## src/rtl/spi_ram_master_if.sv

```systemverilog
// Host-side request/response bundle for spi_ram_master.
// The "master" modport is the host issuing requests; the "slave" modport
// is the SPI RAM master block that accepts and completes them.
interface spi_ram_master_if;
    logic       req_valid;
    logic       req_ready;
    logic       req_write;
    logic [7:0] req_addr;
    logic [7:0] req_wdata;
    logic       rsp_valid;
    logic [7:0] rsp_rdata;
    logic       busy;

    modport master (
        output req_valid, req_write, req_addr, req_wdata,
        input  req_ready, rsp_valid, rsp_rdata, busy
    );

    modport slave (
        input  req_valid, req_write, req_addr, req_wdata,
        output req_ready, rsp_valid, rsp_rdata, busy
    );
endinterface

```

## src/rtl/spi_ram_master.sv

```systemverilog
// SPI master that turns one host RAM request into an address frame followed
// by a data frame for the SPI slave/RAM wrapper. Every frame is one START
// cycle, 11 MSB-first bits {rw, cmd[1:0], payload}, and a SS_n-high gap.
// Read-data frames keep SS_n low for a turnaround wait and 8 MISO captures.
// Separate write/read address caches let a repeated address skip its
// address frame. SS_n, MOSI and all host outputs come straight from flops.
module spi_ram_master #(
    parameter int GAP_CYCLES = 2,
    parameter int RD_LATENCY = 1,
    parameter int ADDR_CACHE = 1
) (
    input  logic              clk,
    input  logic              rst,
    spi_ram_master_if.slave   host,
    output logic              SS_n,
    output logic              MOSI,
    input  logic              MISO
);

    // One counter serves SHIFT, WAIT, CAPTURE and GAP, so size it for the longest
    localparam int MAX_PARAM = (GAP_CYCLES > RD_LATENCY) ? GAP_CYCLES : RD_LATENCY;
    localparam int CNT_MAX   = (MAX_PARAM > 11) ? MAX_PARAM : 11;
    localparam int CNT_W     = $clog2(CNT_MAX + 1);

    localparam logic [CNT_W-1:0] SHIFT_LAST = CNT_W'(10);
    localparam logic [CNT_W-1:0] CAP_LAST   = CNT_W'(7);
    localparam logic [CNT_W-1:0] GAP_LAST   = CNT_W'(GAP_CYCLES - 1);
    localparam logic [CNT_W-1:0] WAIT_LAST  = CNT_W'((RD_LATENCY > 0) ? RD_LATENCY - 1 : 0);
    localparam logic [CNT_W-1:0] CNT_ONE    = CNT_W'(1);

    typedef enum logic [2:0] {
        IDLE,
        START,
        SHIFT,
        WAIT,
        CAPTURE,
        GAP
    } state_t;

    state_t           state_q, state_d;
    logic [CNT_W-1:0] cnt_q, cnt_d;
    logic             data_phase_q, data_phase_d;
    logic             write_q, write_d;
    logic [7:0]       addr_q, addr_d;
    logic [7:0]       wdata_q, wdata_d;
    logic [7:0]       wr_cache_addr_q, wr_cache_addr_d;
    logic             wr_cache_valid_q, wr_cache_valid_d;
    logic [7:0]       rd_cache_addr_q, rd_cache_addr_d;
    logic             rd_cache_valid_q, rd_cache_valid_d;
    logic [7:0]       rx_q, rx_d;
    logic             ss_n_q, ss_n_d;
    logic             mosi_q, mosi_d;
    logic             ready_q, ready_d;
    logic             busy_q, busy_d;
    logic             rsp_valid_q, rsp_valid_d;
    logic [7:0]       rdata_q, rdata_d;
    logic             cache_hit;
    logic [10:0]      frame_d;

    // The 11-bit word for a frame: command bits select kind and phase, reads send a zero payload
    function automatic logic [10:0] build_frame(input logic is_write, input logic is_data,
                                                input logic [7:0] addr, input logic [7:0] wdata);
        logic [10:0] word;
        case ({is_write, is_data})
            2'b10:   word = {3'b000, addr};
            2'b11:   word = {3'b001, wdata};
            2'b00:   word = {3'b110, addr};
            default: word = {3'b111, 8'h00};
        endcase
        return word;
    endfunction

    assign host.req_ready = ready_q;
    assign host.busy      = busy_q;
    assign host.rsp_valid = rsp_valid_q;
    assign host.rsp_rdata = rdata_q;
    assign SS_n           = ss_n_q;
    assign MOSI           = mosi_q;

    // Sequencer: next state, counters, caches and the next value of every registered output
    always_comb begin
        state_d          = state_q;
        cnt_d            = cnt_q;
        data_phase_d     = data_phase_q;
        write_d          = write_q;
        addr_d           = addr_q;
        wdata_d          = wdata_q;
        wr_cache_addr_d  = wr_cache_addr_q;
        wr_cache_valid_d = wr_cache_valid_q;
        rd_cache_addr_d  = rd_cache_addr_q;
        rd_cache_valid_d = rd_cache_valid_q;
        rx_d             = rx_q;
        rsp_valid_d      = 1'b0;
        rdata_d          = rdata_q;
        cache_hit        = 1'b0;
        frame_d          = '0;
        mosi_d           = 1'b0;

        case (state_q)
            IDLE: begin
                if (host.req_valid && ready_q) begin
                    write_d = host.req_write;
                    addr_d  = host.req_addr;
                    wdata_d = host.req_wdata;
                    if (ADDR_CACHE != 0) begin
                        if (host.req_write) begin
                            cache_hit = wr_cache_valid_q && (wr_cache_addr_q == host.req_addr);
                        end else begin
                            cache_hit = rd_cache_valid_q && (rd_cache_addr_q == host.req_addr);
                        end
                    end
                    data_phase_d = cache_hit;
                    state_d      = START;
                    cnt_d        = '0;
                end
            end
            START: begin
                state_d = SHIFT;
                cnt_d   = '0;
            end
            SHIFT: begin
                if (cnt_q == SHIFT_LAST) begin
                    cnt_d = '0;
                    if (data_phase_q && !write_q) begin
                        state_d = (RD_LATENCY == 0) ? CAPTURE : WAIT;
                    end else begin
                        state_d = GAP;
                    end
                end else begin
                    cnt_d = cnt_q + CNT_ONE;
                end
            end
            WAIT: begin
                if (cnt_q == WAIT_LAST) begin
                    cnt_d   = '0;
                    state_d = CAPTURE;
                end else begin
                    cnt_d = cnt_q + CNT_ONE;
                end
            end
            CAPTURE: begin
                rx_d = {rx_q[6:0], MISO};
                if (cnt_q == CAP_LAST) begin
                    cnt_d   = '0;
                    state_d = GAP;
                end else begin
                    cnt_d = cnt_q + CNT_ONE;
                end
            end
            GAP: begin
                if (cnt_q == GAP_LAST) begin
                    cnt_d = '0;
                    if (!data_phase_q) begin
                        data_phase_d = 1'b1;
                        state_d      = START;
                        if (write_q) begin
                            wr_cache_addr_d  = addr_q;
                            wr_cache_valid_d = 1'b1;
                        end else begin
                            rd_cache_addr_d  = addr_q;
                            rd_cache_valid_d = 1'b1;
                        end
                    end else begin
                        state_d     = IDLE;
                        rsp_valid_d = 1'b1;
                        if (!write_q) begin
                            rdata_d = rx_q;
                        end
                    end
                end else begin
                    cnt_d = cnt_q + CNT_ONE;
                end
            end
            default: begin
                state_d = IDLE;
                cnt_d   = '0;
            end
        endcase

        ss_n_d  = (state_d == IDLE) || (state_d == GAP);
        ready_d = (state_d == IDLE);
        busy_d  = !ready_d;
        if (state_d == SHIFT) begin
            frame_d = build_frame(write_d, data_phase_d, addr_d, wdata_d);
            mosi_d  = frame_d[4'd10 - cnt_d[3:0]];
        end
    end

    // State and output registers; reset abandons any frame and drops both caches
    always_ff @(posedge clk) begin
        if (rst) begin
            state_q          <= IDLE;
            cnt_q            <= '0;
            data_phase_q     <= 1'b0;
            write_q          <= 1'b0;
            addr_q           <= 8'h00;
            wdata_q          <= 8'h00;
            wr_cache_addr_q  <= 8'h00;
            wr_cache_valid_q <= 1'b0;
            rd_cache_addr_q  <= 8'h00;
            rd_cache_valid_q <= 1'b0;
            rx_q             <= 8'h00;
            ss_n_q           <= 1'b1;
            mosi_q           <= 1'b0;
            ready_q          <= 1'b1;
            busy_q           <= 1'b0;
            rsp_valid_q      <= 1'b0;
            rdata_q          <= 8'h00;
        end else begin
            state_q          <= state_d;
            cnt_q            <= cnt_d;
            data_phase_q     <= data_phase_d;
            write_q          <= write_d;
            addr_q           <= addr_d;
            wdata_q          <= wdata_d;
            wr_cache_addr_q  <= wr_cache_addr_d;
            wr_cache_valid_q <= wr_cache_valid_d;
            rd_cache_addr_q  <= rd_cache_addr_d;
            rd_cache_valid_q <= rd_cache_valid_d;
            rx_q             <= rx_d;
            ss_n_q           <= ss_n_d;
            mosi_q           <= mosi_d;
            ready_q          <= ready_d;
            busy_q           <= busy_d;
            rsp_valid_q      <= rsp_valid_d;
            rdata_q          <= rdata_d;
        end
    end

endmodule

```

## src/flat_wrapper.sv

```systemverilog
// flat-port wrapper written by rule: the top's interface ports become plain ports
module spi_ram_master_flat 
#(
    parameter int GAP_CYCLES = 2,
    parameter int RD_LATENCY = 1,
    parameter int ADDR_CACHE = 1
)
  (clk, rst, SS_n, MOSI, MISO, host_req_valid, host_req_write, host_req_addr, host_req_wdata, host_req_ready, host_rsp_valid, host_rsp_rdata, host_busy);
  spi_ram_master_if host_i ();
  input  logic clk;
  input  logic rst;
  output logic SS_n;
  output logic MOSI;
  input  logic MISO;
  input wire logic [$bits(host_i.req_valid)-1:0] host_req_valid;
  input wire logic [$bits(host_i.req_write)-1:0] host_req_write;
  input wire logic [$bits(host_i.req_addr)-1:0] host_req_addr;
  input wire logic [$bits(host_i.req_wdata)-1:0] host_req_wdata;
  output wire logic [$bits(host_i.req_ready)-1:0] host_req_ready;
  output wire logic [$bits(host_i.rsp_valid)-1:0] host_rsp_valid;
  output wire logic [$bits(host_i.rsp_rdata)-1:0] host_rsp_rdata;
  output wire logic [$bits(host_i.busy)-1:0] host_busy;
  assign host_i.req_valid = host_req_valid;
  assign host_i.req_write = host_req_write;
  assign host_i.req_addr = host_req_addr;
  assign host_i.req_wdata = host_req_wdata;
  assign host_req_ready = host_i.req_ready;
  assign host_rsp_valid = host_i.rsp_valid;
  assign host_rsp_rdata = host_i.rsp_rdata;
  assign host_busy = host_i.busy;
  spi_ram_master #(.GAP_CYCLES(GAP_CYCLES), .RD_LATENCY(RD_LATENCY), .ADDR_CACHE(ADDR_CACHE)) u_core (.clk(clk), .rst(rst), .host(host_i), .SS_n(SS_n), .MOSI(MOSI), .MISO(MISO));
endmodule
```

## config.mk

```make
export PLATFORM = asap7
export DESIGN_NAME = spi_ram_master_flat
export DESIGN_NICKNAME = d
export VERILOG_FILES = /design/src/rtl/spi_ram_master_if.sv /design/src/rtl/spi_ram_master.sv /design/src/flat_wrapper.sv
export SDC_FILE = /design/constraint.sdc
export NUM_CORES = 1
export LEC_CHECK = 0
export BUFFER_PORTS_ARGS = -buffer_cell BUFx2_ASAP7_75t_R
export CAP_MARGIN = 20
export CORE_MARGIN = 1
export CORE_UTILIZATION = 50
export CORNER = TC
export CTS_CLUSTER_DIAMETER = 25
export CTS_CLUSTER_SIZE = 10
export DETAILED_ROUTE_END_ITERATION = 6
export PLACE_DENSITY = 0.79
export SLEW_MARGIN = 20
export SYNTH_ARGS = -nofsm -noshare
export SYNTH_HDL_FRONTEND = slang
export SYNTH_SLANG_ARGS = --single-unit
export TNS_END_PERCENT = 100
```

## constraint.sdc

```tcl
# times in ps, capacitances in fF
create_clock -name clk -period 480 [get_ports clk]
set_input_delay 48 -clock clk [delete_from_list [all_inputs] [get_ports clk]]
set_output_delay 48 -clock clk [all_outputs]
set_load 1 [all_outputs]
```

==> metrics.yaml, run 1 <==
status:
  outcome: "complete, no violations"
detailed_routing:
  route.detailed.drc: 0
  wire_per_inst_um: 1.85
  wl_m2_um: 362
  detailroute.wirelength.m3_um: 422
  top_layer: "M5"
  ant_nets: 0
  vias: 3350
  dr.first_iter.drc_count: 111
  drt_wl_total_um: 890
  wl_m4_um: 67
  viasPerCell: 6.96
  drtPass1Iterations: 4
grt:
  grt_max_degree: 21
  grt.overflow.total: 0
  gr-usage-all-layers_pct: 7.60
  grt_pass1_wl_um: 1440
  grt_pass1_vias: 3113
layout:
  drive_above_1_share_pct: 40.6
  area_delta_synth_final_pct: 10.7
  fin_nets: 425
  n_antenna_cell: 0
synthesis:
  synth.area.top_cells: "DFFHQNx1 37%, OA211x2 9.1%, NAND2x1 7.5%"
  synth_top_cell_by_area: "DFFHQNx1"
  yosysMostFrequentCell: "DFFHQNx1"
  synth_ff_type: "DFFHQNx1"
  synth_top_area_share_pct: 37.1
  yosysSeqAreaShare_pct: 37.1
  postSynthCellCount: 378
  netlist-cell-type-count: 41
  yosys_warnings: 1
  ys_ff_latch: 64
  async_reset_ff_share_pct: 0
  synth_top_cells_by_count: "64 x DFFHQNx1, 43 x NAND2x1, 39 x OA211x2, 37 x INVx1, 24 x AND2x2"
  synth.avg_cell_area_um2: 0.133
  syn_nets: 399
  syn_area_um2: 50.2
worst_setup_path:
  ff2ff_path_depth: 8
  r2r_start: "u_core.state_q[0]"
  r2r-end: "u_core.MOSI"
  endpoint: "u_core.MOSI"
  path_class: "reg -> reg"
  cp.required_ps: 534
  critPathLaunch: "u_core.state_q[0]"
  reg2reg_slack_ps: 42
  worst_ep_arrival_time_ps: 492
  crit_fanout: 12
  worstSetupEndpointType: "flip-flop"
  cp-start-kind: "flip-flop"
timing:
  fmax_mhz: 2280
  slew_viol_final: 0
  hold_violations: 0
  tightest_slew_ps: 151
  fin_crit_sh_pct: 91.3
  relSlewSlack_pct: 52.8
  rsz0062_at_grt: "false"
  finClkSkew_ps: 5.50
  setup_viol: 0
  period_needed_ps: 438
  holdWs_ps: 8.85
  fin_setup_tns_ps: 0
clocking:
  post_cts_resized: 0
  numCtsBuffers: 9
  cts_tree: "built"
  postCtsSetupRepairBufs: 0
  clockRootBuffer: "BUFx2"
  holdBufCountCts: 0
  clock-sinks: 64
  htree_levels: 3
  clk_transition_reported_paths_ps: 35
  insertion_delay_ps: 65
  cts_max_path_buffers: 2
floorplan:
  io_pins: 34
  initial_core_util_pct: 51.7
  dieArea_um2: 145
  core_area_um2: 97.1
  rows: 36
  die_x_um: 12.0
  die_y_um: 12.0
pwr:
  leakage_nw: 51.9
  ir_drop_uv: 2580
  power_density_nw_per_um2: 7680
hold_path:
  hold_class: "in -> reg"
place:
  io_buffers: 33
  dp.final_hpwl_um: 648
  gp_congestion: 0.561
run:
  drv_cap: 0
[area by class of cell]
| class | count | area, um2 |
|---|---|---|
| flip-flops and latches | 64 | 18.7 |
| inverters | 42 | 2.16 |
| well taps | 72 | 2.10 |
| multi-input cells | 251 | 27.5 |
| clock buffers | 16 | 2.57 |
| repair buffers | 36 | 2.67 |
| fillers | 480 | 41.5 |
[worst min-delay path by stage]
stage | from | endpoint | slack (ps) | depth (start not counted)
CTS | MISO | u_core.rx_q[0] | 6 | 2
global placement | u_core.rd_cache_valid_q | u_core.rd_cache_valid_q | 53 | 1
detailed placement | u_core.rd_cache_valid_q | u_core.rd_cache_valid_q | 54 | 1
global route | MISO | u_core.rx_q[0] | 3 | 2
finish | MISO | u_core.rx_q[0] | 9 | 2
floorplan | rst | u_core.state_q[1] | 45 | 1
[sequential cells by signal (all words and copies together) (netlist names), 3 cells and up]
signal and cells:
u_core.state_q 3, u_core.wr_cache_addr_q 8, u_core.cnt_q 4, u_core.host.rsp_rdata 8, u_core.rd_cache_addr_q 8, u_core.addr_q 8, u_core.wdata_q 8, u_core.rx_q 8
[critical path, stage by stage (launching register included)]
cell,delay (ps)
DFFHQNx1,96
NAND3x1,21
OR3x1,60
OR4x1,60
NAND3x1,64
NOR3x1,36
OR4x1,44
AOI211x1,15
OA211x2,28
[metrics by stage]
step	util (%)	area (um2)	cells	power, W	setup slack [ps]
after floorplan	-	50.2	378	0.000261	111
after global placement	54.6	53.0	465	0.000270	60.4
after detailed placement	54.6	53.0	465	0.000271	49.3
after CTS	57.3	55.6	481	0.000428	47.9
after global routing	57.3	55.6	481	0.000438	29.8
final	57.3	55.6	481	0.000427	41.7
[metal layers]
layer | track usage, % | vias up
M7 | 0 | -
M6 | 0 | 0
M5 | 3.42 | 0
M4 | 2.12 | 37
M3 | 14.5 | 157
M2 | 17.2 | 1804
M1 | - | 1352
[where the power goes]
part	internal [W]	total (W)	leakage, nW	switching [W]
Sequential	0.000172	0.000180	14.1	0.00000739
Combinational	0.0000393	0.0000843	34.1	0.0000450
Clock	0.000104	0.000163	3.58	0.0000595
[logic make-up (layout without fill, tap and decap cells)]
group | after synthesis | count (layout) | share of synthesized area (%)
flip-flops | 64 | 64 | 37.1
XOR/XNOR | 19 | 19 | 6.09
buffers and inverters | 63 | 94 | 8.21
AND/OR/NAND/NOR | 148 | 148 | 28.1
AO/OA/AOI/OAI | 84 | 84 | 20.5
[cells in the final DEF, fill, tap and decap left out, drive strengths merged, types with 12 or more instances in the layout]
| master | n |
|---|---|
| DFFHQN | 64 |
| BUF | 52 |
| NAND2 | 43 |
| INV | 42 |
| OA211 | 39 |
| AND2 | 24 |
| OR3 | 20 |
| XNOR2 | 18 |
| NOR2 | 14 |
| AND3 | 13 |
| AO21 | 12 |
No activity file was read; power rests on OpenSTA's default activity.
==> inputs of run 2 (changes only) <==
- PLACE_DENSITY: 0.79 -> 0.82
==> metrics.yaml, run 2 (synthesis gave the netlist of run 1 again) <==
clocking:
  post_cts_resized: 0  # unchanged
  postCtsSetupRepairBufs: 0  # unchanged
  holdBufCountCts: 0  # unchanged
  clock-sinks: 64  # unchanged
  clockRootBuffer: "BUFx2"
  numCtsBuffers: 9  # unchanged
  insertion_delay_ps: 64  # about the same
  htree_levels: 3  # unchanged
  cts_tree: "built"
  cts_max_path_buffers: 2  # unchanged
  clk_transition_reported_paths_ps: 37  # about the same
detailed_routing:
  wire_per_inst_um: 1.82  # -1.7%
  vias: 3321  # -0.87%
  route.detailed.drc: 0  # unchanged
  viasPerCell: 6.90  # -0.87%
  dr.first_iter.drc_count: 142  # +28%
  ant_nets: 0  # unchanged
  drtPass1Iterations: 4  # unchanged
  drt_wl_total_um: 875  # -1.7%
floorplan:
  dieArea_um2: 145  # unchanged
  rows: 36  # unchanged
  initial_core_util_pct: 51.7  # unchanged
  die_x_um: 12.0  # unchanged
  io_pins: 34  # unchanged
  core_area_um2: 97.1  # unchanged
  die_y_um: 12.0  # unchanged
timing:
  rsz0062_at_grt: "false"
  setup_viol: 0  # unchanged
  relSlewSlack_pct: 53.0  # +0.24 points
  fmax_mhz: 2420  # +5.9%
  slew_viol_final: 0  # unchanged
  finClkSkew_ps: 7.13  # +1.63 ps
  fin_setup_tns_ps: 0  # unchanged
  fin_crit_sh_pct: 86.3  # -5.1 points
  tightest_slew_ps: 150  # -0.782 ps
  hold_violations: 0  # unchanged
  period_needed_ps: 414  # -24.3 ps
worst_setup_path:
  crit_fanout: 12  # unchanged
  cp.required_ps: 533  # about the same
  cp-start-kind: "flip-flop"
  worst_ep_arrival_time_ps: 467  # -25 ps
  worstSetupEndpointType: "flip-flop"
  path_class: "reg -> reg"
pwr:
  leakage_nw: 50.3  # -3.1%
  power_density_nw_per_um2: 6880  # -11%
  ir_drop_uv: 2360  # -8.7%
layout:
  fillers: 470  # -2.1%
  drive_above_1_share_pct: 40.6  # unchanged
  final_util_pct: 56.3  # -0.95 points
  layout_commonest_cell: "DFFHQNx1"
  layout_common_cells: "64 x DFFHQNx1, 43 x NAND2x1, 42 x BUFx2, 39 x OA211x2, 37 x INVx1"
  fin_nets: 425  # unchanged
  n_antenna_cell: 0  # unchanged
  area_delta_synth_final_pct: 8.85
place:
  dp.final_hpwl_um: 659  # +1.6%
  gp_congestion: 0.568  # +1.2%
  io_buffers: 33  # unchanged
grt:
  grt_pass1_vias: 3137  # +0.77%
  grt_max_degree: 39  # +86%
  gr-usage-all-layers_pct: 7.61  # about the same
  grt_pass1_wl_um: 1460  # +1.7%
  grt.overflow.total: 0  # unchanged
hold_path:
  hold_class: "in -> reg"
status:
  outcome: "complete, no violations"
run:
  drv_cap: 0  # unchanged
## run 2: area by class of cell
cell class | count | area (um2) | area share, %
Clock buffer | 11 | 1.21 | 2.21
Sequential cell | 64 | 18.7 | 34.1
Clock inverter | 5 | 0.437 | 0.800
Tap cell | 72 | 2.10 | 3.84
Timing Repair Buffer | 36 | 2.67 | 4.88
Inverter | 42 | 2.16 | 3.95
Multi-Input combinational cell | 251 | 27.5 | 50.2
## run 2: per-stage QoR
step / power [W] / instance area, um2 / setup slack, ps / cells / hold WS, ps
after floorplan: 0.000261 / 50.2 / 111 / 378 / 45.0
after global placement: 0.000270 / 53.0 / 76.2 / 465 / 52.9
after detailed placement: 0.000271 / 53.0 / 66.8 / 465 / 54.1
after CTS: 0.000377 / 54.7 / 67.2 / 481 / 6.44
after global routing: 0.000386 / 54.7 / 51.7 / 481 / 1.72
final: 0.000376 / 54.7 / 66.0 / 481 / 9.60
## run 2: worst paths after layout
kind / startpoint / end / slack, ps / cells past startpoint
worst max-delay path: u_core.state_q[1] / u_core.MOSI / 66 / 8
worst min-delay path: MISO / u_core.rx_q[0] / 10 / 2
worst max register to register: u_core.state_q[1] / u_core.MOSI / 66 / 8
worst min register to register: u_core.wr_cache_valid_q / u_core.wr_cache_valid_q / 53 / 1
## run 2: layer usage
layer / global-route usage [%] / part of all wire (%) / routed length, um / vias up
M1: - / - / - / 1351
M2: 17.7 / 39 / 342 / 1757
M3: 14.5 / 48 / 417 / 186
M4: 2.31 / 9.5 / 83 / 27
M5: 2.72 / 3.7 / 32 / 0
M6: 0 / 0 / 0 / 0
M7: 0 / 0 / 0 / -
## run 2: power by group
group          switching [W]  internal [W]  total [W]
registers         0.00000774      0.000172   0.000180
clock network      0.0000629     0.0000484   0.000111
logic              0.0000448     0.0000397  0.0000845
total               0.000115      0.000261   0.000376
## run 2: worst max-delay path, cell delays in order, from the launching register on
cell and delay, ps:
DFFHQNx1 83, INVx2 24, OR5x1 74, AO21x1 43, NAND3x1 56, NOR3x1 35, OR4x1 43, AOI211x1 15
OA211x2 28
